### config.mk
export PLATFORM = ihp-sg13g2
export DESIGN_NAME = id_ex_stage
export DESIGN_NICKNAME = d
export VERILOG_FILES = /design/src/rtl/id_ex_stage.sv
export SDC_FILE = /design/constraint.sdc
export NUM_CORES = 1
export LEC_CHECK = 0
export BUFFER_PORTS_ARGS = -buffer_cell sg13g2_buf_4
export CAP_MARGIN = 20
export CORE_MARGIN = 22
export CORE_UTILIZATION = 56
export CTS_CLUSTER_DIAMETER = 150
export DETAILED_ROUTE_END_ITERATION = 10
export MAX_ROUTING_LAYER = Metal4
export PLACE_DENSITY = 0.88
export SKIP_CTS_REPAIR_TIMING = 1
export SLEW_MARGIN = 20
export SYNTH_ARGS = -nofsm -noshare
export SYNTH_HDL_FRONTEND = slang
export SYNTH_SLANG_ARGS = --single-unit
export TNS_END_PERCENT = 1
### constraint.sdc
create_clock -name clk -period 3 [get_ports clk]
set_input_delay 0.15 -clock clk [delete_from_list [all_inputs] [get_ports clk]]
set_output_delay 0.15 -clock clk [all_outputs]
set_load 0.03 [all_outputs]
### src/rtl/id_ex_stage.sv
// id_ex_stage: RV32I decode/operand stage.
// Decodes the fetched instruction, selects forwarded operands and registers the
// result into the ID/EX pipeline register with a valid/ready handshake.
module id_ex_stage #(
   parameter int XLEN       = 32,
   parameter int FWD_ENABLE = 1
) (
   input  logic            clk,
   input  logic            rst,
   input  logic            flush,
   input  logic            in_valid,
   output logic            in_ready,
   input  logic [31:0]     instr,
   input  logic [XLEN-1:0] pc,
   input  logic [XLEN-1:0] rs1_data,
   input  logic [XLEN-1:0] rs2_data,
   input  logic            fwd_ex_we,
   input  logic [4:0]      fwd_ex_rd,
   input  logic [XLEN-1:0] fwd_ex_data,
   input  logic            fwd_wb_we,
   input  logic [4:0]      fwd_wb_rd,
   input  logic [XLEN-1:0] fwd_wb_data,
   output logic            out_valid,
   input  logic            out_ready,
   output logic [XLEN-1:0] operand_a,
   output logic [XLEN-1:0] operand_b,
   output logic [3:0]      alu_control,
   output logic [4:0]      rd,
   output logic            reg_write,
   output logic            mem_read,
   output logic            mem_write,
   output logic [XLEN-1:0] store_data,
   output logic            is_branch,
   output logic            branch_invert,
   output logic            is_jump,
   output logic [XLEN-1:0] pc_out,
   output logic [XLEN-1:0] imm_out,
   output logic            illegal
);

   localparam logic [3:0] ALU_AND  = 4'b0000, ALU_OR  = 4'b0001, ALU_XOR = 4'b0010,
                          ALU_ADD  = 4'b0011, ALU_SUB = 4'b0100, ALU_SLL = 4'b0101,
                          ALU_SRL  = 4'b0110, ALU_SRA = 4'b0111, ALU_SLT = 4'b1000,
                          ALU_SLTU = 4'b1001, ALU_BEQ = 4'b1010, ALU_BNE = 4'b1011;

   localparam logic [6:0] OPC_LUI = 7'b0110111, OPC_AUIPC = 7'b0010111, OPC_JAL   = 7'b1101111,
                          OPC_JALR = 7'b1100111, OPC_BRANCH = 7'b1100011, OPC_LOAD = 7'b0000011,
                          OPC_STORE = 7'b0100011, OPC_IMM  = 7'b0010011, OPC_OP    = 7'b0110011;

   logic [6:0] opcode;
   logic [2:0] funct3;
   logic [6:0] funct7;
   logic [4:0] rd_field;
   logic       load;

   assign opcode   = instr[6:0];
   assign funct3   = instr[14:12];
   assign funct7   = instr[31:25];
   assign rd_field = instr[11:7];
   assign in_ready = out_ready | ~out_valid;
   assign load     = in_valid & in_ready;

   // Immediates, all sign-extended from instr[31]; shift amount zero-extended.
   logic [XLEN-1:0] imm_i, imm_s, imm_b, imm_u, imm_j, shamt;
   assign imm_i = XLEN'($signed(instr[31:20]));
   assign imm_s = XLEN'($signed({instr[31:25], instr[11:7]}));
   assign imm_b = XLEN'($signed({instr[31], instr[7], instr[30:25], instr[11:8], 1'b0}));
   assign imm_u = XLEN'($signed({instr[31:12], 12'b0}));
   assign imm_j = XLEN'($signed({instr[31], instr[19:12], instr[20], instr[30:21], 1'b0}));
   assign shamt = XLEN'(instr[24:20]);

   // Operand forwarding for both sources: x0 reads zero, EX/MEM wins over MEM/WB.
   logic [4:0]      rs_idx [2];
   logic [XLEN-1:0] rs_raw [2];
   logic [XLEN-1:0] rs_fwd [2];
   assign rs_idx[0] = instr[19:15];
   assign rs_idx[1] = instr[24:20];
   assign rs_raw[0] = rs1_data;
   assign rs_raw[1] = rs2_data;

   genvar gi;
   generate
      for (gi = 0; gi < 2; gi++) begin : g_fwd
         assign rs_fwd[gi] =
            (rs_idx[gi] == 5'd0) ? '0 :
            ((FWD_ENABLE != 0) && fwd_ex_we && (fwd_ex_rd == rs_idx[gi])) ? fwd_ex_data :
            ((FWD_ENABLE != 0) && fwd_wb_we && (fwd_wb_rd == rs_idx[gi])) ? fwd_wb_data :
            rs_raw[gi];
      end
   endgenerate

   logic [3:0]      alu_next;
   logic [XLEN-1:0] a_next, b_next, sd_next, imm_next;
   logic [4:0]      rd_next;
   logic            rw_next, mr_next, mw_next, br_next, inv_next, jmp_next, ill_next;

   // Instruction decode into the next ID/EX register contents.
   always_comb begin
      alu_next = ALU_ADD;
      a_next   = '0;
      b_next   = '0;
      sd_next  = '0;
      imm_next = '0;
      rd_next  = 5'd0;
      rw_next  = 1'b0;
      mr_next  = 1'b0;
      mw_next  = 1'b0;
      br_next  = 1'b0;
      inv_next = 1'b0;
      jmp_next = 1'b0;
      ill_next = 1'b0;
      case (opcode)
         OPC_LUI: begin
            b_next = imm_u; imm_next = imm_u; rd_next = rd_field; rw_next = 1'b1;
         end
         OPC_AUIPC: begin
            a_next = pc; b_next = imm_u; imm_next = imm_u; rd_next = rd_field; rw_next = 1'b1;
         end
         OPC_JAL: begin
            a_next = pc; b_next = XLEN'(4); imm_next = imm_j; jmp_next = 1'b1;
            rd_next = rd_field; rw_next = 1'b1;
         end
         OPC_JALR: begin
            // Link value pc+4 goes through the ALU; imm_out carries the target offset.
            a_next = pc; b_next = XLEN'(4); imm_next = imm_i; jmp_next = 1'b1;
            rd_next = rd_field; rw_next = 1'b1;
            ill_next = (funct3 != 3'b000);
         end
         OPC_BRANCH: begin
            a_next = rs_fwd[0]; b_next = rs_fwd[1]; imm_next = imm_b; br_next = 1'b1;
            case (funct3)
               3'b000:  alu_next = ALU_BEQ;
               3'b001:  alu_next = ALU_BNE;
               3'b100:  alu_next = ALU_SLT;
               3'b101:  begin alu_next = ALU_SLT;  inv_next = 1'b1; end
               3'b110:  alu_next = ALU_SLTU;
               3'b111:  begin alu_next = ALU_SLTU; inv_next = 1'b1; end
               default: ill_next = 1'b1;
            endcase
         end
         OPC_LOAD: begin
            a_next = rs_fwd[0]; b_next = imm_i; imm_next = imm_i; mr_next = 1'b1;
            rd_next = rd_field; rw_next = 1'b1;
            ill_next = (funct3 == 3'b011) || (funct3 == 3'b110) || (funct3 == 3'b111);
         end
         OPC_STORE: begin
            a_next = rs_fwd[0]; b_next = imm_s; imm_next = imm_s; mw_next = 1'b1;
            sd_next = rs_fwd[1];
            ill_next = (funct3[2] || (funct3[1:0] == 2'b11));
         end
         OPC_IMM: begin
            a_next = rs_fwd[0]; b_next = imm_i; imm_next = imm_i; rd_next = rd_field; rw_next = 1'b1;
            case (funct3)
               3'b000:  alu_next = ALU_ADD;
               3'b010:  alu_next = ALU_SLT;
               3'b011:  alu_next = ALU_SLTU;
               3'b100:  alu_next = ALU_XOR;
               3'b110:  alu_next = ALU_OR;
               3'b111:  alu_next = ALU_AND;
               3'b001: begin
                  alu_next = ALU_SLL; b_next = shamt;
                  ill_next = (funct7 != 7'b0000000);
               end
               default: begin
                  alu_next = instr[30] ? ALU_SRA : ALU_SRL; b_next = shamt;
                  ill_next = (funct7 != 7'b0000000) && (funct7 != 7'b0100000);
               end
            endcase
         end
         OPC_OP: begin
            a_next = rs_fwd[0]; b_next = rs_fwd[1]; rd_next = rd_field; rw_next = 1'b1;
            case (funct3)
               3'b000:  alu_next = instr[30] ? ALU_SUB : ALU_ADD;
               3'b001:  alu_next = ALU_SLL;
               3'b010:  alu_next = ALU_SLT;
               3'b011:  alu_next = ALU_SLTU;
               3'b100:  alu_next = ALU_XOR;
               3'b101:  alu_next = instr[30] ? ALU_SRA : ALU_SRL;
               3'b110:  alu_next = ALU_OR;
               default: alu_next = ALU_AND;
            endcase
            // Only ADD/SUB and SRL/SRA have a funct7=0100000 variant.
            ill_next = !((funct7 == 7'b0000000) ||
                         ((funct7 == 7'b0100000) && ((funct3 == 3'b000) || (funct3 == 3'b101))));
         end
         default: ill_next = 1'b1;
      endcase
      if (rd_next == 5'd0)
         rw_next = 1'b0;
      // Illegal instructions travel as a harmless ADD 0+0 with every side effect off.
      if (ill_next) begin
         alu_next = ALU_ADD; a_next = '0; b_next = '0; sd_next = '0; imm_next = '0;
         rd_next = 5'd0; rw_next = 1'b0; mr_next = 1'b0; mw_next = 1'b0;
         br_next = 1'b0; inv_next = 1'b0; jmp_next = 1'b0;
      end
   end

   // ID/EX pipeline register: reset/flush clear, load on handshake, else hold or drain.
   always_ff @(posedge clk) begin
      if (rst || flush) begin
         out_valid     <= 1'b0;
         operand_a     <= '0;
         operand_b     <= '0;
         alu_control   <= 4'b0000;
         rd            <= 5'd0;
         reg_write     <= 1'b0;
         mem_read      <= 1'b0;
         mem_write     <= 1'b0;
         store_data    <= '0;
         is_branch     <= 1'b0;
         branch_invert <= 1'b0;
         is_jump       <= 1'b0;
         pc_out        <= '0;
         imm_out       <= '0;
         illegal       <= 1'b0;
      end else if (load) begin
         out_valid     <= 1'b1;
         operand_a     <= a_next;
         operand_b     <= b_next;
         alu_control   <= alu_next;
         rd            <= rd_next;
         reg_write     <= rw_next;
         mem_read      <= mr_next;
         mem_write     <= mw_next;
         store_data    <= sd_next;
         is_branch     <= br_next;
         branch_invert <= inv_next;
         is_jump       <= jmp_next;
         pc_out        <= pc;
         imm_out       <= imm_next;
         illegal       <= ill_next;
      end else if (out_ready) begin
         out_valid     <= 1'b0;
      end
   end

endmodule

==> impl_table.tex, run 1 <==
\begin{tabular}{lr}
\hline
Metric & Value \\
\hline
\multicolumn{2}{l}{\textbf{Critical path}} \\
Cells traversed along the worst timing path & dlygate4sd3\_1 > buf\_4 > buf\_1 > nor2\_1 > a21oi\_1 > a221oi\_1 > nand4\_1 > buf\_1 > buf\_1 > o21ai\_1 \\
Worst reg2reg path depth & 7 \\
Crit path required time & 3230 ps \\
Type of element capturing the critical path & flop \\
Type of the setup path with the least slack & in -> reg \\
Data arrival time at the worst-slack endpoint & 2410 ps \\
Register-to-register setup slack & 1060 ps \\
Slowest Stage Delay on Critical Path & 550 ps \\
Crit Reg-Reg Endpoint & operand\_a[27] \\
Cell repeated most along the worst path & sg13g2\_buf\_1 \\
Top fanout value on the critical path & 8 \\
Source of the worst register-to-register timing path & out\_valid \\
Startpoint types & primary input \\
Worst-path cell with the longest stage delay & sg13g2\_nand4\_1 \\
\multicolumn{2}{l}{\textbf{Finish}} \\
\# nets final & 2068 \\
Number of fill cells in the layout & 1154 \\
Final core utilization & 83.5\% \\
Most used cells in the layout excluding fill and tap cells & sg13g2\_buf\_4, sg13g2\_nand2\_1, sg13g2\_o21ai\_1 \\
Area grow syn2layout & 48.2\% \\
Total inserted antenna cells & 0 \\
Proportion of layout cells with a drive suffix above 1 & 23.8\% \\
Most common library cell in the layout ignoring fill and taps & sg13g2\_buf\_4 \\
\multicolumn{2}{l}{\textbf{Timing}} \\
Transition time of the tightest slew-check pin & 621 ps \\
Hold Worst Slack & 32.0 ps \\
Setup repair after global routing missed its margin & false \\
Worst slew slack as a fraction of its limit & 75.2\% \\
Max-fanout violation count & 1 \\
Sum of negative setup slack & 0 ps \\
Post-layout min period & 2180 ps \\
Fmax & 459 MHz \\
Number of pins with negative max-slew slack in the final report & 0 \\
Final cycle utilization of the critical path & 72.6\% \\
Clock skew & 22.2 ps \\
Total count of hold-check failures in the final report & 0 \\
Endpoints failing setup & 0 \\
Final worst-path setup slack & 821 ps \\
\multicolumn{2}{l}{\textbf{Drt}} \\
Top sig layer & Metal4 \\
Final Routed Wirelength & 65900 µm \\
Final routed DRC violation total & 0 \\
Detailed-routing iteration count for the pre-antenna-repair pass & 6 \\
Number of nets with antenna violations after routing & 0 \\
Number of DRC violations after detailed-routing iteration 0 & 990 \\
Metal4 WL & 7020 µm \\
Vias after detailed routing & 12.0k \\
Wire length per cell after detailed routing & 35.2 µm \\
Metal2 routed wirelength after detailed routing & 32200 µm \\
Total Metal3 wirelength after detailed routing & 26600 µm \\
Routed vias/inst & 6.43 \\
\multicolumn{2}{l}{\textbf{Placed design}} \\
Gp weighted congestion & 0.796 \\
Number of port buffers & 386 \\
Final HPWL from detailed placement & 50200 µm \\
Dpl ws & 907 ps \\
\multicolumn{2}{l}{\textbf{Floorplan}} \\
Number of top-level pins & 387 \\
Tap cell count & 0 \\
Placement row count & 48 \\
Die Wd & 226 µm \\
Placeable core region & 33000 µm² \\
Overall die area & 51200 µm² \\
Y dimension of the die & 226 µm \\
Effective utilization at floorplan & 56.3\% \\
\multicolumn{2}{l}{\textbf{Synthesis}} \\
Per-instance average area after synthesis & 15.7 µm² \\
Dominant combinational cell family by area after synthesis & compound AO/OA/AOI/OAI gates \\
Area share of xor/xnor cells in the synthesized design & 1.64\% \\
Synthesized-area fraction occupied by ao, oa, aoi and oai cells & 22.3\% \\
Post-synthesis sequential element count & 177 \\
Post-synthesis sequential area ratio & 46.7\% \\
Cell type contributing the most total cell area after synthesis & sg13g2\_dfrbpq\_1 \\
Multiplexer share of the synthesized area & 5.96\% \\
Most area-consuming cells after synthesis & sg13g2\_dfrbpq\_1, sg13g2\_o21ai\_1, sg13g2\_nand2\_1 \\
Warning count from the yosys run & 1 \\
Fraction of the mapped netlist area in simple logic gates & 14.9\% \\
Mapped cell area & 18600 µm² \\
Number of instances in the synthesized netlist & 1184 \\
Count of unique library cells instantiated by Yosys & 35 \\
Area share of the largest cell type after synthesis & 46.7\% \\
\multicolumn{2}{l}{\textbf{Clock tree}} \\
CTS tree & built \\
Sinks on Clock Net & 177 \\
Number of buffers on the longest clock path & 3 \\
CTS Root Cell & sg13g2\_buf\_8 \\
Reg clk slew, reported paths & 30 ps \\
Clk Latency, worst-skew pair & 390 ps \\
CTS Buf Count & 49 \\
CTS HTree Levels & 5 \\
\multicolumn{2}{l}{\textbf{Min path}} \\
Hold Path Sink & operand\_a[21] \\
Hold Path Stages & 3 \\
Hold WC Path Type & in -> reg \\
Origin of the worst min-delay path & pc[21] \\
\multicolumn{2}{l}{\textbf{Pwr}} \\
Sw Pwr & 1.12 mW \\
Power Total & 6.20 mW \\
Pint & 5.08 mW \\
Combinational fraction of design power & 8.8\% \\
Ratio of total power to cell area & 225 nW/µm² \\
Part of the total power dissipated in sequential elements & 52.0\% \\
Clock share of power & 39.2\% \\
Peak supply drop & 11900 µV \\
Net switching fraction of the power & 18.0\% \\
Cell leakage power & 610 nW \\
\multicolumn{2}{l}{\textbf{GRT}} \\
Number of global-route vias before repair & 11.0k \\
Global route total overflow & 0 \\
First-pass GRT wire length & 87300 µm \\
Total Routing Usage GR & 21.3\% \\
Maximum number of pins on one net before global-route repair & 17 \\
Antenna violations before repair & 0 \\
\multicolumn{2}{l}{\textbf{Outcome}} \\
Outcome & complete, but fails checks \\
Violations in the final reports & fanout limit \\
\multicolumn{2}{l}{\textbf{Flow run}} \\
Number of max-capacitance violations reported & 0 \\
\hline
\end{tabular}
## per-stage QoR
stage	instances	instance area (µm²)
after detailed placement	1752	25000
final	1872	27500
after floorplan	1360	19900
after global placement	1752	25000
after global routing	1872	27500
after CTS	1816	26600
## registers in the layout (all words and copies together) (netlist names)
| name | flops |
|---|---|
| imm_out | 32 |
| operand_a | 32 |
| operand_b | 32 |
| pc_out | 32 |
| store_data | 32 |
| rd | 5 |
| alu_control | 4 |
| branch_invert | 1 |
| illegal | 1 |
| is_branch | 1 |
| is_jump | 1 |
| mem_read | 1 |
| mem_write | 1 |
| out_valid | 1 |
| reg_write | 1 |
## cells by family after synthesis
group                  after synthesis
multiplexers                        61
other                                1
AND/OR/NAND/NOR                    339
AO/OA/AOI/OAI                      420
flip-flops                         177
buffers and inverters              165
XOR/XNOR                            21
## metal layers
| layer | vias up | GRT usage (%) |
|---|---|---|
| Metal1 | 5492 | - |
| Metal2 | 5700 | 39.2 |
| Metal3 | 839 | 22.7 |
| Metal4 | 0 | 1.57 |
| Metal5 | - | - |
## cells in the mapped netlist, drive strengths merged
cell / count
nand3b: 3
nor2b: 6
or3: 4
inv: 43
tiehi: 1
and3: 7
nand4: 5
a21oi: 98
xor2: 17
nand3: 14
and2: 9
mux2: 61
a221oi: 28
nand2b: 12
nand2: 239
nor4: 11
xnor2: 4
o21ai: 204
dfrbpq: 177
buf: 122
or2: 2
or4: 2
a21o: 8
nor3: 11
nor2: 13
and4: 1
a22oi: 82
## critical path, delay by kind of cell
kind,cells,cell delay (ps)
buffers and inverters,5,1060
AND/OR/NAND/NOR,2,670
AO/OA/AOI/OAI,3,530
## power groups by stage
stage | clock [mW] | sequential, mW | combinational [mW]
finish | 2.43 | 3.22 | 0.547
detailed placement | 0 | 3.25 | 0.471
global route | 2.54 | 3.22 | 0.579
floorplan | 0 | 3.27 | 0.208
global placement | 0 | 3.25 | 0.461
CTS | 2.41 | 3.22 | 0.475
## cell type report
type                            instances  area (µm²)  area share (%)
Clock buffer                           49        1500            5.46
Clock inverter                         15        81.6           0.296
Inverter                               43         234           0.850
Multi-Input combinational cell        841        8320            30.2
Sequential cell                       177        8670            31.5
Tie cell                              177        1280            4.66
Timing Repair Buffer                  570        7450            27.1
## how the worst max path moves through the flow
stage / from / end / slack, ps / depth (start not counted)
2_1_floorplan: out_valid / operand_b[2] / 1590 / 8
3_3_place_gp: instr[4] / operand_a[29] / 1060 / 9
3_5_place_dp: instr[4] / operand_a[27] / 910 / 9
4_1_cts: out_valid / operand_a[27] / 1120 / 7
5_1_grt: instr[12] / operand_a[27] / 730 / 10
6_report: instr[12] / operand_a[27] / 820 / 10
Power figures use the tool's default switching activity.
==> run 2: changes to the inputs <==
- ABC_AREA: not set -> 1
- CORE_UTILIZATION: 56 -> 49
- PLACE_DENSITY: 0.88 -> 0.8
- clock period: 3 -> 2 ns (I/O delays scaled with it)
==> run 2 against run 1 <==
  * The flow still finishes with violations (fanout limit)
  * Non-clock buffer count up 41
  * Power grew 52%
  * Routed wire length up 7.5%
  * Register-to-register slack worse by 750 ps
  * Count of clock-buffer cells in the layout did not move
  * Highest routed layer unchanged
==> impl_table.tex, run 2 <==
\begin{tabular}{lr}
\hline
Metric & Value \\
\hline
\multicolumn{2}{l}{\textbf{Outcome}} \\
Outcome & complete, but fails checks \\
Violations in the final reports & fanout limit \\
\multicolumn{2}{l}{\textbf{Critical path}} \\
Slowest Stage Delay on Critical Path & 350 ps \\
Crit path required time & 2240 ps \\
Family with the most delay on the worst path & buffers and inverters \\
Cells traversed along the worst timing path & dlygate4sd3\_1 > buf\_4 > inv\_2 > nor2\_2 > nand3\_1 > nand2\_1 > nor2\_1 > nor2\_2 > nand2\_2 > nor3\_2 > buf\_2 > buf\_8 > buf\_1 > nand2\_1 > a21oi\_1 \\
Worst-path cell with the longest stage delay & sg13g2\_dlygate4sd3\_1 \\
Data arrival time at the worst-slack endpoint & 2000 ps \\
Type of element capturing the critical path & flop \\
Top fanout value on the critical path & 7 \\
Type of the setup path with the least slack & in -> reg \\
Worst path bufs/invs & 6 \\
Startpoint types & primary input \\
Register-to-register setup slack & 310 ps \\
\multicolumn{2}{l}{\textbf{GRT}} \\
Antenna violations before repair & 0 \\
Maximum number of pins on one net before global-route repair & 17 \\
First-pass GRT wire length & 98500 µm \\
Total Routing Usage GR & 19.8\% \\
Number of global-route vias before repair & 13.0k \\
Global route total overflow & 0 \\
\multicolumn{2}{l}{\textbf{Placed design}} \\
Gp weighted congestion & 0.770 \\
Final HPWL from detailed placement & 59200 µm \\
Number of port buffers & 386 \\
Cell area after placement & 27700 µm² \\
\multicolumn{2}{l}{\textbf{Drt}} \\
Final Routed Wirelength & 70800 µm \\
Number of DRC violations after detailed-routing iteration 0 & 983 \\
Number of nets with antenna violations after routing & 0 \\
Final routed DRC violation total & 0 \\
Wire length per cell after detailed routing & 30.6 µm \\
Vias after detailed routing & 13.5k \\
Routed vias/inst & 5.83 \\
Detailed-routing iteration count for the pre-antenna-repair pass & 4 \\
\multicolumn{2}{l}{\textbf{Timing}} \\
Clock skew & 11.1 ps \\
Transition time of the tightest slew-check pin & 424 ps \\
Setup repair after global routing missed its margin & false \\
Final cycle utilization of the critical path & 88.1\% \\
Endpoints failing setup & 0 \\
Sum of negative setup slack & 0 ps \\
Max-fanout violation count & 1 \\
Number of pins with negative max-slew slack in the final report & 0 \\
Post-layout min period & 1760 ps \\
Total count of hold-check failures in the final report & 0 \\
Fmax & 568 MHz \\
Worst slew slack as a fraction of its limit & 83.1\% \\
\multicolumn{2}{l}{\textbf{Synthesis}} \\
Fraction of the mapped netlist area in simple logic gates & 33.0\% \\
Synthesized-area fraction occupied by ao, oa, aoi and oai cells & 14.9\% \\
Count of unique library cells instantiated by Yosys & 30 \\
Post-synthesis sequential area ratio & 41.7\% \\
Mapped cell area & 20800 µm² \\
Dominant combinational cell family by area after synthesis & simple AND/OR/NAND/NOR gates \\
Area share of the largest cell type after synthesis & 41.7\% \\
Per-instance average area after synthesis & 13.1 µm² \\
Number of instances in the synthesized netlist & 1590 \\
Top flip-flop cell by instance count after synthesis & sg13g2\_dfrbpq\_1 \\
Area share of xor/xnor cells in the synthesized design & 0.767\% \\
Cell type contributing the most total cell area after synthesis & sg13g2\_dfrbpq\_1 \\
Most area-consuming cells after synthesis & sg13g2\_dfrbpq\_1, sg13g2\_nand2\_1, sg13g2\_a21oi\_1 \\
Post-synthesis sequential element count & 177 \\
Most common library cells after synthesis & sg13g2\_nand2\_1, sg13g2\_a21oi\_1, sg13g2\_nand3\_1, sg13g2\_dfrbpq\_1, sg13g2\_inv\_1 \\
Warning count from the yosys run & 1 \\
Multiplexer share of the synthesized area & 0\% \\
Leading cell type by number of instances after synthesis & sg13g2\_nand2\_1 \\
\multicolumn{2}{l}{\textbf{Floorplan}} \\
Die Wd & 250 µm \\
Effective utilization at floorplan & 49.5\% \\
Tap cell count & 0 \\
Placeable core region & 42000 µm² \\
Number of top-level pins & 387 \\
Y dimension of the die & 250 µm \\
Placement row count & 54 \\
Overall die area & 62600 µm² \\
\multicolumn{2}{l}{\textbf{Finish}} \\
Area grow syn2layout & 44.3\% \\
Area of the multi-input gates & 10100 µm² \\
Post-layout instance area & 30000 µm² \\
Seq. cell area & 8670 µm² \\
Most used cells in the layout excluding fill and tap cells & sg13g2\_nand2\_1, sg13g2\_buf\_4, sg13g2\_a21oi\_1 \\
Most common library cell in the layout ignoring fill and taps & sg13g2\_nand2\_1 \\
Total inserted antenna cells & 0 \\
\# nets final & 2510 \\
Proportion of layout cells with a drive suffix above 1 & 23.8\% \\
Number of fill cells in the layout & 2022 \\
\multicolumn{2}{l}{\textbf{Min path}} \\
Hold WC Path Type & in -> reg \\
\multicolumn{2}{l}{\textbf{Pwr}} \\
Sw Pwr & 1.78 mW \\
Peak supply drop & 22600 µV \\
Combinational fraction of design power & 9.8\% \\
Cell leakage power & 980 nW \\
Clock share of power & 38.8\% \\
Ratio of total power to cell area & 314 nW/µm² \\
Pint & 7.65 mW \\
Part of the total power dissipated in sequential elements & 51.4\% \\
Power Total & 9.43 mW \\
Net switching fraction of the power & 18.9\% \\
\multicolumn{2}{l}{\textbf{Clock tree}} \\
CTS tree & built \\
Sinks on Clock Net & 177 \\
CTS HTree Levels & 5 \\
Clk Latency, worst-skew pair & 380 ps \\
CTS Root Cell & sg13g2\_buf\_8 \\
Number of buffers on the longest clock path & 3 \\
Reg clk slew, reported paths & 30 ps \\
CTS Buf Count & 49 \\
\multicolumn{2}{l}{\textbf{Flow run}} \\
Number of max-capacitance violations reported & 0 \\
\hline
\end{tabular}
==> run 2: final cells by class <==
class	count	share of cell area, %
clock inverters	15	0.272
multi-input cells	1178	33.7
clock buffers	49	5.01
flip-flops and latches	177	28.9
tie cells	177	4.28
repair buffers	611	25.8
inverters	107	2.02
==> run 2: worst paths after layout <==
check	start	end	depth (start not counted)
hold / removal	instr[8]	imm_out[1]	4
hold reg to reg	pc_out[31]	pc_out[31]	2
setup / recovery	instr[4]	operand_a[23]	15
setup reg to reg	out_valid	imm_out[26]	8
==> run 2: logic make-up after synthesis <==
logic type,Yosys count
and+or+nand+nor,849
AOI/OAI and AO/OA,318
buffers and inverters,234
DFF,177
xor gates and xnor gates,11
other,1
==> run 2: power groups by stage <==
stage / Sequential (mW) / Combinational (mW) / Clock [mW]
after detailed placement: 4.89 / 0.837 / 0
after floorplan: 4.92 / 0.382 / 0
after global placement: 4.89 / 0.825 / 0
after CTS: 4.84 / 0.842 / 3.64
after global routing: 4.84 / 0.998 / 3.80
final: 4.84 / 0.928 / 3.66
==> run 2: worst register-to-register path, delay by kind of cell (launching register included) <==
kind                   cells  stage delay, ps
buffers and inverters      4             800
and+or+nand+nor            3             420
DFF                        1             190
AOI/OAI and AO/OA          1             120
==> run 2: metrics by stage <==
| step | std cells | setup WS, ps | hold slack (ps) | util, % |
|---|---|---|---|---|
| 6_report | 2314 | 239 | 29.7 | 71.5 |
| 4_1_cts | 2266 | 365 | -104 | 69.6 |
| 5_1_grt | 2314 | 92.2 | 10.4 | 71.5 |
| 2_1_floorplan | 1766 | 657 | 214 | - |
| 3_3_place_gp | 2202 | 212 | 277 | 65.8 |
| 3_5_place_dp | 2202 | 161 | 280 | 65.8 |
==> run 2: metal layers <==
| layer | part of all wire [%] | global-route usage, % | wire length (µm) |
|---|---|---|---|
| Metal2 | 49 | 34.4 | 34400 |
| Metal3 | 45 | 22.8 | 31700 |
| Metal4 | 6.6 | 1.28 | 4700 |
| Metal5 | 0 | - | 0 |
==> run 3: changes to the inputs <==
- CELL_PAD_IN_SITES_DETAIL_PLACEMENT: not set -> 0
- CELL_PAD_IN_SITES_GLOBAL_PLACEMENT: not set -> 1
- CORE_UTILIZATION: 49 -> 36
- PLACE_DENSITY: 0.8 -> not set
- PLACE_DENSITY_LB_ADDON: not set -> 0.1
==> run 3 against run 2 <==
  * The run still ends with fanout limit unresolved
  * Final area increased by 0.23%
  * Count of clock-buffer cells in the layout unchanged
  * Final cell count about the same
  * Hold slack lost 12 ps
  * Non-clock buffer count grew 2
  * Via count shrank 6.0%
  * Critical path type unchanged
  * Critical endpoint is now imm_out[26]
  * Largest cell class unchanged
==> impl_table.tex, run 3 (synthesis results as in run 2) <==
\begin{tabular}{lr}
\hline
Metric & Value \\
\hline
\multicolumn{2}{l}{\textbf{Outcome}} \\
Outcome & complete, but fails checks \\
Violations in the final reports & fanout limit \\
\multicolumn{2}{l}{\textbf{Drt}} \\
Number of DRC violations after detailed-routing iteration 0 & 597 \\
Routed vias/inst & 5.48 \\
Final routed DRC violation total & 0 \\
Number of nets with antenna violations after routing & 0 \\
Final Routed Wirelength & 73800 µm \\
Detailed-routing iteration count for the pre-antenna-repair pass & 5 \\
Wire length per cell after detailed routing & 31.9 µm \\
Vias after detailed routing & 12.7k \\
\multicolumn{2}{l}{\textbf{Clock tree}} \\
CTS HTree Levels & 5 \\
Clk Latency, worst-skew pair & 380 ps \\
Number of buffers on the longest clock path & 3 \\
CTS Root Cell & sg13g2\_buf\_8 \\
Reg clk slew, reported paths & 30 ps \\
CTS tree & built \\
CTS Buf Count & 49 \\
Sinks on Clock Net & 177 \\
\multicolumn{2}{l}{\textbf{Critical path}} \\
Startpoint of the worst setup timing path & instr[4] \\
Startpoint types & primary input \\
Worst-path cell with the longest stage delay & sg13g2\_dlygate4sd3\_1 \\
Worst reg2reg path depth & 9 \\
Crit Reg-Reg Endpoint & imm\_out[10] \\
Register-to-register setup slack & 470 ps \\
Type of the setup path with the least slack & in -> reg \\
Slowest Stage Delay on Critical Path & 360 ps \\
Data arrival time at the worst-slack endpoint & 1960 ps \\
Top fanout value on the critical path & 8 \\
Crit path required time & 2240 ps \\
Type of element capturing the critical path & flop \\
Source of the worst register-to-register timing path & out\_valid \\
Cells traversed along the worst timing path & dlygate4sd3\_1 > buf\_4 > inv\_2 > nor2\_2 > nand3\_1 > nand2\_1 > nor2\_1 > nor2\_2 > nand2\_2 > nor3\_2 > buf\_8 > buf\_8 > buf\_1 > buf\_1 > nand2\_1 > a21oi\_1 \\
\multicolumn{2}{l}{\textbf{Placed design}} \\
Number of port buffers & 386 \\
Final HPWL from detailed placement & 63100 µm \\
Gp weighted congestion & 0.732 \\
\multicolumn{2}{l}{\textbf{Flow run}} \\
Number of max-capacitance violations reported & 0 \\
\multicolumn{2}{l}{\textbf{Timing}} \\
Fmax & 581 MHz \\
Setup repair after global routing missed its margin & false \\
Total count of hold-check failures in the final report & 0 \\
Max-fanout violation count & 1 \\
Post-layout min period & 1720 ps \\
Transition time of the tightest slew-check pin & 456 ps \\
Sum of negative setup slack & 0 ps \\
Final cycle utilization of the critical path & 86.0\% \\
Endpoints failing setup & 0 \\
Worst slew slack as a fraction of its limit & 81.8\% \\
Clock skew & 7.53 ps \\
Number of pins with negative max-slew slack in the final report & 0 \\
\multicolumn{2}{l}{\textbf{Min path}} \\
Hold Path Sink & imm\_out[31] \\
Origin of the worst min-delay path & instr[31] \\
Hold WC Path Type & in -> reg \\
Hold Path Stages & 4 \\
\multicolumn{2}{l}{\textbf{Floorplan}} \\
Y dimension of the die & 284 µm \\
Placement row count & 63 \\
Tap cell count & 0 \\
Number of top-level pins & 387 \\
Effective utilization at floorplan & 36.4\% \\
Overall die area & 80900 µm² \\
Placeable core region & 57200 µm² \\
Die Wd & 284 µm \\
\multicolumn{2}{l}{\textbf{GRT}} \\
Global route total overflow & 0 \\
Antenna violations before repair & 0 \\
First-pass GRT wire length & 103000 µm \\
Number of global-route vias before repair & 13.2k \\
Total Routing Usage GR & 16.1\% \\
Maximum number of pins on one net before global-route repair & 17 \\
\multicolumn{2}{l}{\textbf{Finish}} \\
Proportion of layout cells with a drive suffix above 1 & 24.1\% \\
\# nets final & 2512 \\
Most common library cell in the layout ignoring fill and taps & sg13g2\_nand2\_1 \\
Area grow syn2layout & 44.7\% \\
Number of fill cells in the layout & 3434 \\
Total inserted antenna cells & 0 \\
Most used cells in the layout excluding fill and tap cells & sg13g2\_nand2\_1, sg13g2\_buf\_4, sg13g2\_a21oi\_1 \\
\multicolumn{2}{l}{\textbf{Pwr}} \\
Power Total & 9.46 mW \\
Ratio of total power to cell area & 314 nW/µm² \\
Cell leakage power & 1880 nW \\
Peak supply drop & 19100 µV \\
\hline
\end{tabular}
[run 3: changes by cell type in the layout (fill, tap and decap cells not counted)]
| cell | before | now |
|---|---|---|
| sg13g2_buf_4 | 390 | 393 |
| sg13g2_buf_1 | 155 | 152 |
| sg13g2_buf_2 | 16 | 17 |
| sg13g2_dlygate4sd3_1 | 48 | 46 |
| sg13g2_buf_8 | 35 | 38 |
[run 3: worst max path at each step]
stage                     endpoint  slack, ps  cells after the start
floorplan           store_data[15]        660                     11
global placement     operand_b[12]        250                     13
detailed placement   operand_b[12]        250                     13
CTS                    imm_out[10]        460                      9
global route           imm_out[17]        210                     16
finish                 imm_out[26]        280                     16
[run 3: critical path: cells and delay by family]
kind                   cells  cell delay [ps]
buffers and inverters      7              980
AND/OR/NAND/NOR            8              790
AO/OA/AOI/OAI              1               80
[run 3: area by class of cell]
cell class,instances,area (µm²),share of cell area (%)
multi-input combinational,1178,10100,33.6
sequential,177,8670,28.8
timing repair buffer,613,7830,26.0
clock buffer,49,1500,5.00
tie,177,1280,4.27
inverter,107,608,2.02
clock inverter,15,81.6,0.271
[run 3: layer usage]
metal,up-vias,wire (µm),global-route usage (%),part of all wire [%]
Metal5,-,0,-,0
Metal3,278,34200,19.4,46
Metal2,5853,37300,27.5,51
Metal4,0,2300,0.287,3.1
Metal1,6556,-,-,-
[run 3: per-stage QoR]
step                      instance area (µm²)  hold WS [ps]  instances  worst slack (ps)  util (%)
after floorplan                         22100           214       1766               657         -
after global placement                  27800           279       2205               249      48.6
after detailed placement                27800           283       2206               253      48.6
after CTS                               29400          -112       2270               456      51.4
after global routing                    30100          5.85       2316               211      52.7
final                                   30100          18.2       2316               279      52.7
[run 3: power by group]
group | switching [mW] | internal, mW
sequential | 0.0121 | 4.83
combinational | 0.516 | 0.417
clock | 1.28 | 2.40
total | 1.81 | 7.65
